### config.mk
export PLATFORM = ihp-sg13g2
export DESIGN_NAME = fetch_unit
export DESIGN_NICKNAME = d
export VERILOG_FILES = /design/src/rtl/cpu_types_pkg.sv /design/src/rtl/ifid_latch.sv /design/src/rtl/fetch_unit.sv
export SDC_FILE = /design/constraint.sdc
export NUM_CORES = 1
export LEC_CHECK = 0
export ABC_AREA = 1
export BUFFER_PORTS_ARGS = -buffer_cell sg13g2_buf_4
export CORE_MARGIN = 22
export CORE_UTILIZATION = 58
export CTS_CLUSTER_DIAMETER = 150
export CTS_CLUSTER_SIZE = 8
export DETAILED_ROUTE_END_ITERATION = 10
export PLACE_DENSITY_LB_ADDON = 0.15
export SETUP_SLACK_MARGIN = 0.4
export SKIP_CTS_REPAIR_TIMING = 1
export SLEW_MARGIN = 20
export SYNTH_ARGS = -nofsm -noshare
export SYNTH_HDL_FRONTEND = slang
export SYNTH_SLANG_ARGS = --single-unit
### constraint.sdc
create_clock -name CLK -period 5.2 [get_ports CLK]
set_input_delay 0.52 -clock CLK [delete_from_list [all_inputs] [get_ports CLK]]
set_output_delay 0.52 -clock CLK [all_outputs]
set_load 0.01 [all_outputs]
### src/rtl/cpu_types_pkg.sv
// Shared CPU datapath types: word, IF/ID pipeline latch contents, fetch FSM states.
// Types and defaults only; no timing or flow-control content.
package cpu_types_pkg;

  typedef logic [31:0] word_t;

  typedef enum logic [1:0] {
    FETCH  = 2'd0,
    HOLD   = 2'd1,
    HALTED = 2'd2
  } fetch_state_t;

  typedef struct packed {
    logic  valid;
    word_t instr;
    word_t pc;
    word_t npc;
  } ifid_t;

  localparam word_t PC_INCR_DEFAULT   = 32'd4;
  localparam word_t NOP_INSTR_DEFAULT = 32'h0000_0000;

endpackage

### src/rtl/ifid_latch.sv
// IF/ID pipeline register: one-cycle load, clear (flush) beats load, load beats bubble.
// No backpressure of its own; with no enable asserted the contents hold.
module ifid_latch
  import cpu_types_pkg::*;
#(
  parameter word_t NOP_INSTR = NOP_INSTR_DEFAULT
) (
  input  logic  CLK,
  input  logic  nRST,
  input  logic  load,
  input  logic  clear,
  input  logic  bubble,
  input  ifid_t d,
  output ifid_t q
);

  always_ff @(posedge CLK, negedge nRST) begin
    if (!nRST) begin
      q.valid <= 1'b0;
      q.instr <= NOP_INSTR;
      q.pc    <= '0;
      q.npc   <= '0;
    end else if (clear) begin
      q.valid <= 1'b0;
      q.instr <= NOP_INSTR;
    end else if (load) begin
      q <= d;
    end else if (bubble) begin
      q.valid <= 1'b0;
    end
  end

endmodule

### src/rtl/fetch_unit.sv
// Instruction fetch: level imem read at PC, capture into IF/ID in the ihit cycle (zero-wait on hit).
// On ID stall a fetched word parks in a one-entry hold buffer and the PC stops; halt freezes until reset.
module fetch_unit
  import cpu_types_pkg::*;
#(
  parameter word_t PC_INCR   = PC_INCR_DEFAULT,
  parameter word_t NOP_INSTR = NOP_INSTR_DEFAULT
) (
  input  logic  CLK,
  input  logic  nRST,
  input  word_t PC,
  input  logic  halt,
  input  logic  flush,
  input  logic  stall,
  input  logic  ihit,
  input  word_t imemload,
  output logic  imemREN,
  output word_t imemaddr,
  output logic  pc_adv,
  output word_t npc,
  output logic  ifid_valid,
  output word_t ifid_instr,
  output word_t ifid_pc,
  output word_t ifid_npc
);

  fetch_state_t state, next_state;

  word_t buf_instr, buf_pc, buf_npc;
  logic  buf_ld;
  logic  ld, clr, inval;
  logic  ren_int, adv_int;
  ifid_t ifid_d, ifid_q;

  assign imemaddr = PC;
  assign npc      = PC + PC_INCR;

  always_ff @(posedge CLK, negedge nRST) begin
    if (!nRST) state <= FETCH;
    else       state <= next_state;
  end

  always_comb begin
    next_state = state;
    case (state)
      FETCH:   if (ihit && stall) next_state = HOLD;
      HOLD:    if (!stall)        next_state = FETCH;
      default: next_state = HALTED;
    endcase
    if (state != HALTED && flush) next_state = FETCH;
    if (halt)                     next_state = HALTED;
  end

  always_comb begin
    ren_int = 1'b0;
    adv_int = 1'b0;
    ld      = 1'b0;
    clr     = 1'b0;
    inval   = 1'b0;
    buf_ld  = 1'b0;
    if (!halt && state != HALTED) begin
      ren_int = (state == FETCH);
      if (flush) begin
        clr     = 1'b1;
        adv_int = 1'b1;
      end else if (state == FETCH) begin
        if (stall) begin
          buf_ld = ihit;
        end else if (ihit) begin
          ld      = 1'b1;
          adv_int = 1'b1;
        end else begin
          inval = 1'b1;
        end
      end else if (!stall) begin
        ld      = 1'b1;
        adv_int = 1'b1;
      end
    end
  end

  // Gating with nRST makes the request vanish as soon as reset asserts, not at the next edge.
  assign imemREN = ren_int & nRST;
  assign pc_adv  = adv_int & nRST;

  always_ff @(posedge CLK, negedge nRST) begin
    if (!nRST) begin
      buf_instr <= '0;
      buf_pc    <= '0;
      buf_npc   <= '0;
    end else if (clr) begin
      buf_instr <= '0;
      buf_pc    <= '0;
      buf_npc   <= '0;
    end else if (buf_ld) begin
      buf_instr <= imemload;
      buf_pc    <= PC;
      buf_npc   <= npc;
    end
  end

  always_comb begin
    ifid_d.valid = 1'b1;
    if (state == HOLD) begin
      ifid_d.instr = buf_instr;
      ifid_d.pc    = buf_pc;
      ifid_d.npc   = buf_npc;
    end else begin
      ifid_d.instr = imemload;
      ifid_d.pc    = PC;
      ifid_d.npc   = npc;
    end
  end

  ifid_latch #(.NOP_INSTR(NOP_INSTR)) u_ifid (
    .CLK    (CLK),
    .nRST   (nRST),
    .load   (ld),
    .clear  (clr),
    .bubble (inval),
    .d      (ifid_d),
    .q      (ifid_q)
  );

  assign ifid_valid = ifid_q.valid;
  assign ifid_instr = ifid_q.instr;
  assign ifid_pc    = ifid_q.pc;
  assign ifid_npc   = ifid_q.npc;

endmodule

==> key figures, run 1 <==
STA
  – Fmax: 0.262 GHz
  – Min Clock Period, post-route: 3820 ps
  – Worst-Margin Slew: 476 ps
  – Setup Total Neg Slack: 0 ps
  – # setup viols final: 0
  – Post-route clock period utilization: 73.5%
  – Max-slew headroom: 81.0%
  – WHS: 288 ps
  – Fin. Hold Viols: 0
  – Clock Skew: 6.24 ps
  – Unrepaired setup endpoints after global routing: no
  – Max-fanout violation count: 1
  – Slew Limit Fails: 0

Yosys
  – Synth top area cells: dfrbpq_1, o21ai_1, nand2_1
  – Compound-Gate Fraction of Synth Area: 17.5%
  – Syn Area/Cell: 15.4 um2
  – Simple-gate share of the synthesized area: 13.7%
  – Syn_nets: 1121
  – Sequential fraction of the synthesis area: 57.9%
  – Ys Warns: 1
  – Syn Inst Count: 1051
  – Unique cell type count in the Yosys netlist: 19
  – Flops & latches, synth: 191
  – Cell area after synthesis: 16200 um2
  – Post-synthesis xor/xnor area fraction: 1.71%
  – Mux share of post-synthesis cell area: 0%
  – Largest family of logic cells by synthesized area: compound AO/OA/AOI/OAI gates
  – Synth top area share: 57.9%
  – Area leader, netlist: dfrbpq_1

Placement
  – Post-DP HPWL: 27.6 mm
  – Gpl congestion: 0.570
  – IO Port Bufs: 232
  – Placed inst area: 19600 um2

Cells and area
  – FILL cells: 1146
  – Final instance area: 21200 um2
  – Area Growth Syn to Fin: 30.8%
  – Commonest non-fill, non-tap cell in the layout: o21ai_1
  – Most frequent cells in the layout: o21ai_1, nand2_1, buf_4
  – # diodes: 0
  – Nets: 1419
  – Final core utilization: 78.2%
  – Fraction of layout cells with a size suffix above 1: 21.4%

Floorplanning
  – Die area: 44500 um2
  – Die height: 211 um
  – Row count: 43
  – Top-Level Pins: 233
  – Tap cells: 0
  – Initial Utilization: 59.7%
  – Core Region: 27100 um2
  – Width of the die: 211 um

Critical path
  – Worst R2R Path Depth: 10
  – Reg-to-Reg End: buf_instr[9]$_DFFE_PN0P_
  – Setup crit end kind: primary output
  – Slowest stage cell, crit path: nand4_1
  – CP peak stage delay: 310 ps
  – Most frequent CP cell: nor3_2
  – Bufs and invs on worst path: 2
  – Crit start category: input port
  – Worst-path cell chain: buf_4 > nand2_2 > nor3_2 > nand4_1 > nor3_2 > nand4_1 > nor3_2 > nand4_1 > nor3_2 > nand4_1 > nor3_2 > nand2_2 > xnor2_1 > buf_4
  – CP required: 4680 ps
  – R2r startpoint: state[1]$_DFFE_PN0P_
  – Cell family with most CP delay: simple AND/OR/NAND/NOR gates
  – Critical path data arrival time: 3300 ps
  – R2r setup slk: 3290 ps
  – Crit path launch: PC[2]
  – Max FO, Critical Path: 6
  – Critical setup path kind: in -> out

Pwr
  – Leakage: 0.538 uW
  – Total power: 4100 uW
  – Pwr/cell area: 194 nW/um2
  – Peak VDD IR: 10.4 mV

Route
  – DRT Wirelength: 34.8 mm
  – Routed via count: 7708
  – Post-DRT Antenna Nets: 0
  – DR WL/cell: 25.8 um
  – DR vias/cell: 5.72
  – DRT Pass-1 Iters: 4
  – Residual DRC: 0
  – DR iter-0 viols: 432

Global route
  – Most used routing layer: Metal2
  – First-pass GRT wire length: 53.8 mm
  – Grt Metal4 use: 0.0199%
  – Metal2 capacity usage during global routing: 27.1%
  – Gr usage total: 10.4%
  – Pin count of the biggest net entering global routing: 17
  – Vias in the first global route: 7831
  – Initial antenna violation count: 0
  – Total grt overflow: 0
  – Grt Metal3 use: 15.9%

Worst hold path
  – Min-Delay Path Depth: 2
  – Worst hold start: u_ifid.q[76]$_DFFE_PN0P_
  – Worst Hold Class: reg -> reg
  – End of the worst hold path: u_ifid.q[76]$_DFFE_PN0P_

Clocking
  – Clk slew on worst S/H paths: 30 ps
  – CTS tree: built
  – Clock buffer depth: 3
  – Insertion delay to the later sink of the worst-skew pair: 370 ps
  – TritonCTS Sinks: 191
  – TritonCTS Buffers: 49
  – H-tree depth: 5
  – CTS root buffer: buf_8

Run status
  – Violated checks: fanout limit
  – Status: complete, but fails checks

Job
  – # Max-Cap Violations: 0
worst max-delay path by stage:
stage               to  slack [ps]  cells after the start
3_5_place_dp   npc[31]        1400                     14
4_1_cts        npc[31]        1380                     14
3_3_place_gp   npc[31]        1530                     14
2_1_floorplan  npc[31]        2240                     12
5_1_grt        npc[30]        1040                     14
6_report       npc[30]        1380                     14
cells in the mapped netlist:
| cell type | count |
|---|---|
| and2_1 | 2 |
| nand2_1 | 242 |
| nand2_2 | 2 |
| or2_1 | 1 |
| a22oi_1 | 8 |
| xnor2_1 | 10 |
| nor2_1 | 15 |
| o21ai_1 | 266 |
| nor3_2 | 5 |
| a21oi_1 | 36 |
| buf_1 | 99 |
| nor4_1 | 1 |
| dfrbpq_1 | 191 |
| xor2_1 | 9 |
| and3_1 | 1 |
| nor2b_1 | 7 |
| nand3_1 | 8 |
| nand4_1 | 6 |
| inv_1 | 142 |
metrics by stage:
stage | cells | setup WS [ps]
floorplan | 1051 | 2240
global placement | 1298 | 1530
detailed placement | 1298 | 1400
CTS | 1348 | 1380
global route | 1348 | 1040
finish | 1348 | 1380
metal layers:
layer | vias up | share of wire [%] | routed length (um)
Metal1 | 4086 | - | -
Metal2 | 3492 | 55 | 19100
Metal3 | 130 | 43 | 15000
Metal4 | 0 | 2.1 | 721
Metal5 | - | 0 | 0
tightest hold or removal path, stage by stage (launching register included):
cell and delay, ps:
dfrbpq_1 170, nand2_1 40, o21ai_1 40
final cells by class:
class | instances | area (um2) | area share, %
clock buffers | 49 | 1500 | 7.11
clock inverters | 1 | 5.44 | 0.0257
inverters | 142 | 773 | 3.65
multi-input cells | 619 | 5320 | 25.2
flip-flops and latches | 191 | 9360 | 44.2
repair buffers | 346 | 4190 | 19.8
cells by family (layout without fill, tap and decap cells):
family                    after synthesis  after routing
AOI/OAI and AO/OA                     310            310
buffers and inverters                 241            538
and+or+nand+nor                       290            290
DFF                                   191            191
xor gates and xnor gates               19             19
flip-flops by register name, indices dropped and copies added, names as in the netlist:
name and cells:
u_ifid.q 95, buf_instr 32, buf_pc 32, buf_npc 30
state 2
where the power goes:
part / internal (uW) / total, uW / switching, uW
registers: 2300 / 2360 / 56.4
clock network: 913 / 1340 / 431
logic: 197 / 403 / 205
total: 3410 / 4100 / 693
(Power assumes the default switching activity.)
==> inputs of run 2 (changes only) <==
--- a/config.mk
+++ b/config.mk
@@ -8,7 +8,7 @@
 export ABC_AREA = 1
 export BUFFER_PORTS_ARGS = -buffer_cell sg13g2_buf_4
 export CORE_MARGIN = 22
-export CORE_UTILIZATION = 58
+export CORE_UTILIZATION = 49
 export CTS_CLUSTER_DIAMETER = 150
 export CTS_CLUSTER_SIZE = 8
 export DETAILED_ROUTE_END_ITERATION = 10
==> constraint.sdc (replaced) <==
create_clock -name CLK -period 3.5 [get_ports CLK]
set_input_delay 0.35 -clock CLK [delete_from_list [all_inputs] [get_ports CLK]]
set_output_delay 0.35 -clock CLK [all_outputs]
set_load 0.01 [all_outputs]
==> key figures, run 2 (synthesis results as in run 1) <==
Run status
  – Status: complete, but fails checks
  – Violated checks: fanout limit

STA
  – Clock Skew: 5.23 ps (-1.00 ps)
  – # setup viols final: 0 (unchanged)
  – Slew Limit Fails: 0 (unchanged)
  – Setup Total Neg Slack: 0 ps (unchanged)
  – Max-slew headroom: 83.2% (+2.2 points)
  – Fin. Hold Viols: 0 (unchanged)
  – Setup WS post-layout: 506 ps (-871 ps)
  – Unrepaired setup endpoints after global routing: no
  – WHS: 149 ps (-139 ps)
  – Post-route clock period utilization: 85.5%
  – Max-fanout violation count: 1 (unchanged)
  – Worst-Margin Slew: 422 ps (-54.4 ps)
  – Fmax: 0.334 GHz
  – Min Clock Period, post-route: 2990 ps

Global route
  – First-pass GRT wire length: 54.3 mm (+0.80%)
  – Initial antenna violation count: 0 (unchanged)
  – Pin count of the biggest net entering global routing: 17 (unchanged)
  – Vias in the first global route: 7906 (+0.96%)
  – Gr usage total: 9.24% (-1.2 points)
  – Total grt overflow: 0 (unchanged)

Clocking
  – H-tree depth: 5 (unchanged)
  – TritonCTS Sinks: 191 (unchanged)
  – CTS root buffer: buf_8
  – Clock buffer depth: 3 (unchanged)
  – CTS tree: built
  – Insertion delay to the later sink of the worst-skew pair: 370 ps (about the same)
  – Clk slew on worst S/H paths: 30 ps (about the same)
  – TritonCTS Buffers: 49 (unchanged)

Route
  – DR WL/cell: 26.0 um (+0.79%)
  – Residual DRC: 0 (unchanged)
  – Routed via count: 7623 (-1.1%)
  – DRT Pass-1 Iters: 4 (unchanged)
  – DRT Wirelength: 35.5 mm (+1.9%)
  – DR iter-0 viols: 250 (-42%)
  – DR vias/cell: 5.59 (-2.2%)
  – Post-DRT Antenna Nets: 0 (unchanged)

Floorplanning
  – Row count: 47 (+9.3%)
  – Tap cells: 0 (unchanged)
  – Die height: 226 um (+7.0%)
  – Top-Level Pins: 233 (unchanged)
  – Die area: 50900 um2 (+14%)
  – Width of the die: 226 um (+7.0%)
  – Core Region: 32200 um2 (+19%)
  – Initial Utilization: 50.2% (-9.6 points)

Job
  – # Max-Cap Violations: 0 (unchanged)

Placement
  – Gpl congestion: 0.567 (-0.47%)
  – Post-DP HPWL: 28.3 mm (+2.6%)
  – DP Worst Slack: 171 ps (-1230 ps)
  – IO Port Bufs: 232 (unchanged)

Critical path
  – Critical path data arrival time: 2640 ps (-660 ps)
  – Setup crit end kind: primary output
  – Critical setup path kind: in -> out
  – Max FO, Critical Path: 6 (unchanged)
  – Crit start category: input port
  – Worst R2R Path Depth: 13 (+3)
  – CP required: 3150 ps (-1530 ps)

Pwr
  – Leakage: 0.852 uW (+58%)
  – Pwr/cell area: 287 nW/um2 (+48%)
  – Peak VDD IR: 5.40 mV (-48%)

Cells and area
  – Max FFs per register: 95 (unchanged)
  – Fraction of layout cells with a size suffix above 1: 21.5% (+0.13 points)
  – # diodes: 0 (unchanged)
  – Most frequent cells in the layout: o21ai_1, nand2_1, buf_4
  – Commonest non-fill, non-tap cell in the layout: o21ai_1
  – Regs by FF count: u_ifid.q x95, buf_instr x32, buf_pc x32
  – Area Growth Syn to Fin: 31.6%
  – Final core utilization: 66.0% (-12 points)
  – Register with the most flip-flops: u_ifid.q
  – FILL cells: 1576 (+38%)
  – Nets: 1434 (+1.1%)

Worst hold path
  – Worst Hold Class: in -> reg
  – Min-Delay Path Depth: 3 (+1)
[run 2: final timing paths]
path,from,endpoint,slack [ps]
min in group asynchronous,nRST,u_ifid.q[59]$_DFFE_PN0P_,220
worst max register to register,state[1]$_DFFE_PN0P_,u_ifid.q[23]$_DFFE_PN0P_,1510
worst min-delay path,imemload[1],buf_instr[1]$_DFFE_PN0P_,150
worst max-delay path,PC[2],npc[31],510
worst min register to register,u_ifid.q[86]$_DFFE_PN0P_,u_ifid.q[86]$_DFFE_PN0P_,290
max in group asynchronous,nRST,buf_pc[13]$_DFFE_PN0P_,2230
[run 2: metrics by stage]
step / instances / area [um2] / power, uW
floorplan: 1051 / 16200 / 3800
global route: 1363 / 21300 / 6310
finish: 1363 / 21300 / 6100
detailed placement: 1299 / 19700 / 4120
CTS: 1349 / 21200 / 6140
global placement: 1299 / 19700 / 4100
[run 2: critical path, stage by stage]
cell and delay, ps:
buf_4 90, nand2_2 80, nor3_2 150, nand4_1 130, buf_2 110, nor3_2 140
nand4_1 130, buf_2 120, nor3_2 140, nand4_1 150, buf_4 120, nor3_2 150
nand4_1 140, buf_2 120, nor3_2 150, nand4_1 170, nand2_1 90, buf_4 110
[run 2: power breakdown]
group          internal [uW]  switching [uW]
Clock                   1360             657
Combinational            294             297
Sequential              3420            79.2
[run 2: layout make-up]
class	count	area (um2)	area share [%]
Timing Repair Buffer	361	4320	20.3
Sequential cell	191	9360	44.0
Inverter	142	773	3.63
Clock buffer	49	1500	7.07
Clock inverter	1	5.44	0.0256
Multi-Input combinational cell	619	5320	25.0
[run 2: metal layers]
| layer | up-vias | routed length (um) | GRT usage (%) |
|---|---|---|---|
| Metal5 | - | 14 | 0 |
| Metal1 | 4114 | - | - |
| Metal4 | 3 | 474 | 0.208 |
| Metal3 | 79 | 16500 | 15.5 |
| Metal2 | 3427 | 18500 | 22.0 |
==> inputs of run 3 (changes only) <==
--- a/config.mk
+++ b/config.mk
@@ -7,6 +7,7 @@
 export LEC_CHECK = 0
 export ABC_AREA = 1
 export BUFFER_PORTS_ARGS = -buffer_cell sg13g2_buf_4
+export CORE_ASPECT_RATIO = 1.4
 export CORE_MARGIN = 22
 export CORE_UTILIZATION = 49
 export CTS_CLUSTER_DIAMETER = 150
==> key figures, run 3 (synthesis results as in run 1) <==
Run status
  – Status: complete, but fails checks
  – Violated checks: fanout limit

Cells and area
  – Most frequent cells in the layout: o21ai_1, nand2_1, buf_4
  – FILL cells: 1646 (+4.4%)
  – Fraction of layout cells with a size suffix above 1: 21.2% (-0.34 points)
  – # diodes: 0 (unchanged)
  – Max FFs per register: 95 (unchanged)
  – Commonest non-fill, non-tap cell in the layout: o21ai_1
  – Register with the most flip-flops: u_ifid.q
  – Area Growth Syn to Fin: 32.8%
  – Nets: 1451 (+1.2%)
  – Regs by FF count: u_ifid.q x95, buf_instr x32, buf_pc x32
  – Non-filler cells, final: 1380 (+1.2%)

STA
  – Fin. Hold Viols: 0 (unchanged)
  – Max-fanout violation count: 1 (unchanged)
  – Unrepaired setup endpoints after global routing: no
  – Worst-Margin Slew: 354 ps (-67.9 ps)
  – WHS: 130 ps (-18.8 ps)
  – Post-route clock period utilization: 86.6% (+1.1 points)
  – Fmax: 0.330 GHz (-1.3%)
  – Setup WS post-layout: 467 ps (-38.6 ps)
  – Clock Skew: 9.83 ps (+4.59 ps)
  – Setup Total Neg Slack: 0 ps (unchanged)
  – # setup viols final: 0 (unchanged)
  – Min Clock Period, post-route: 3030 ps (+38.6 ps)
  – Max-slew headroom: 85.9% (+2.7 points)
  – Slew Limit Fails: 0 (unchanged)

Job
  – # Max-Cap Violations: 0 (unchanged)

Pwr
  – Pwr/cell area: 284 nW/um2 (-0.83%)
  – Peak VDD IR: 5.45 mV (+0.91%)
  – Leakage: 0.840 uW (-1.4%)

Critical path
  – Bufs and invs on worst path: 5 (-1)
  – Crit start category: input port
  – R2r setup slk: 1690 ps (+180 ps)
  – Critical path data arrival time: 2680 ps (+40 ps)
  – Slowest stage cell, crit path: nand4_1
  – Max FO, Critical Path: 5 (-1)
  – Reg-to-Reg End: u_ifid.q[20]$_DFFE_PN0P_
  – CP required: 3150 ps (about the same)
  – Worst R2R Path Depth: 13 (unchanged)
  – Worst-path cell chain: buf_16 > nand2_2 > nor3_2 > nand4_1 > nor3_2 > nand4_1 > buf_4 > nor3_2 > nand4_1 > buf_2 > nor3_2 > nand4_1 > buf_4 > nor3_2 > nand4_1 > nand2_2 > buf_8
  – R2r startpoint: state[1]$_DFFE_PN0P_
  – CP peak stage delay: 210 ps (+40 ps)
  – Setup crit end kind: primary output
  – Cell family with most CP delay: simple AND/OR/NAND/NOR gates
  – Critical setup path kind: in -> out

Global route
  – Total grt overflow: 0 (unchanged)
  – Vias in the first global route: 8031 (+1.6%)
  – First-pass GRT wire length: 54.3 mm (+0.17%)
  – Initial antenna violation count: 0 (unchanged)
  – Gr usage total: 9.26% (+0.021 points)
  – Pin count of the biggest net entering global routing: 17 (unchanged)

Worst hold path
  – Worst hold start: PC[2]
  – Min-Delay Path Depth: 2 (-1)
  – End of the worst hold path: buf_npc[2]$_DFFE_PN0P_
  – Worst Hold Class: in -> reg

Clocking
  – TritonCTS Buffers: 49 (unchanged)
  – Insertion delay to the later sink of the worst-skew pair: 380 ps (about the same)
  – CTS root buffer: buf_8
  – Clk slew on worst S/H paths: 30 ps (about the same)
  – CTS tree: built
  – TritonCTS Sinks: 191 (unchanged)
  – H-tree depth: 5 (unchanged)
  – Clock buffer depth: 3 (unchanged)

Floorplanning
  – Initial Utilization: 49.9% (-0.28 points)
  – Top-Level Pins: 233 (unchanged)
  – Width of the die: 198 um (-12%)
  – Core Region: 32400 um2 (+0.55%)
  – Die area: 51200 um2 (+0.45%)
  – Row count: 56 (+19%)
  – Tap cells: 0 (unchanged)
  – Die height: 259 um (+15%)

Route
  – Wire length on Metal2: 18.5 mm (-0.12%)
  – Total length of routed Metal4 wires: 659 um (+39%)
  – DRT Wirelength: 35.5 mm (-0.11%)
  – Routed via count: 7855 (+3.0%)
  – DR vias/cell: 5.69 (+1.8%)
  – Metal3 Wirelength: 16.3 mm (-1.1%)
  – DR iter-0 viols: 286 (+14%)
  – DRT Pass-1 Iters: 4 (unchanged)
  – Residual DRC: 0 (unchanged)
  – Highest routed layer: Metal4
  – Post-DRT Antenna Nets: 0 (unchanged)
  – DR WL/cell: 25.7 um (-1.3%)

Placement
  – IO Port Bufs: 232 (unchanged)
  – Dpl cells: 1310 (+0.85%)
  – Gpl congestion: 0.576 (+1.6%)
  – Post-DP HPWL: 28.0 mm (-1.1%)
  – DP Worst Slack: 82.3 ps (-88.9 ps)
## run 3: cell types whose count changed in the layout (fill, tap and decap cells not counted)
cell	change
nand2_2	+1
buf_2	-3
buf_1	+19
buf_16	+2
nand2_1	-1
buf_4	-2
buf_8	+1
## run 3: cell type report
type | count | area [um2] | area share [%]
Sequential cell | 191 | 9360 | 43.6
Clock buffer | 49 | 1500 | 7.00
Clock inverter | 1 | 5.44 | 0.0253
Inverter | 142 | 773 | 3.60
Timing Repair Buffer | 378 | 4510 | 21.0
Multi-Input combinational cell | 619 | 5330 | 24.8
## run 3: worst max path at each step
stage / startpoint / endpoint / slack [ps] / cells past startpoint
after floorplan: PC[2] / npc[31] / 880 / 12
after global placement: PC[2] / npc[31] / 160 / 14
after detailed placement: PC[2] / npc[31] / 80 / 14
after CTS: PC[2] / npc[31] / 90 / 14
after global routing: PC[3] / npc[31] / 320 / 17
final: PC[3] / npc[31] / 470 / 17
## run 3: routing by layer
metal	vias to the layer above	track usage [%]
Metal5	-	0
Metal4	0	0
Metal3	115	14.9
Metal2	3595	23.1
Metal1	4145	-
## run 3: stage by stage
stage	total power (uW)	area [um2]	util, %
CTS	6130	21200	65.5
global route	6310	21500	66.3
global placement	4100	19700	60.9
detailed placement	4120	19700	60.9
finish	6110	21500	66.3
floorplan	3800	16200	-
## run 3: where the power goes
part	total, uW	switching [uW]	internal, uW
sequential	3500	81.2	3420
clock	2010	653	1360
combinational	598	300	298
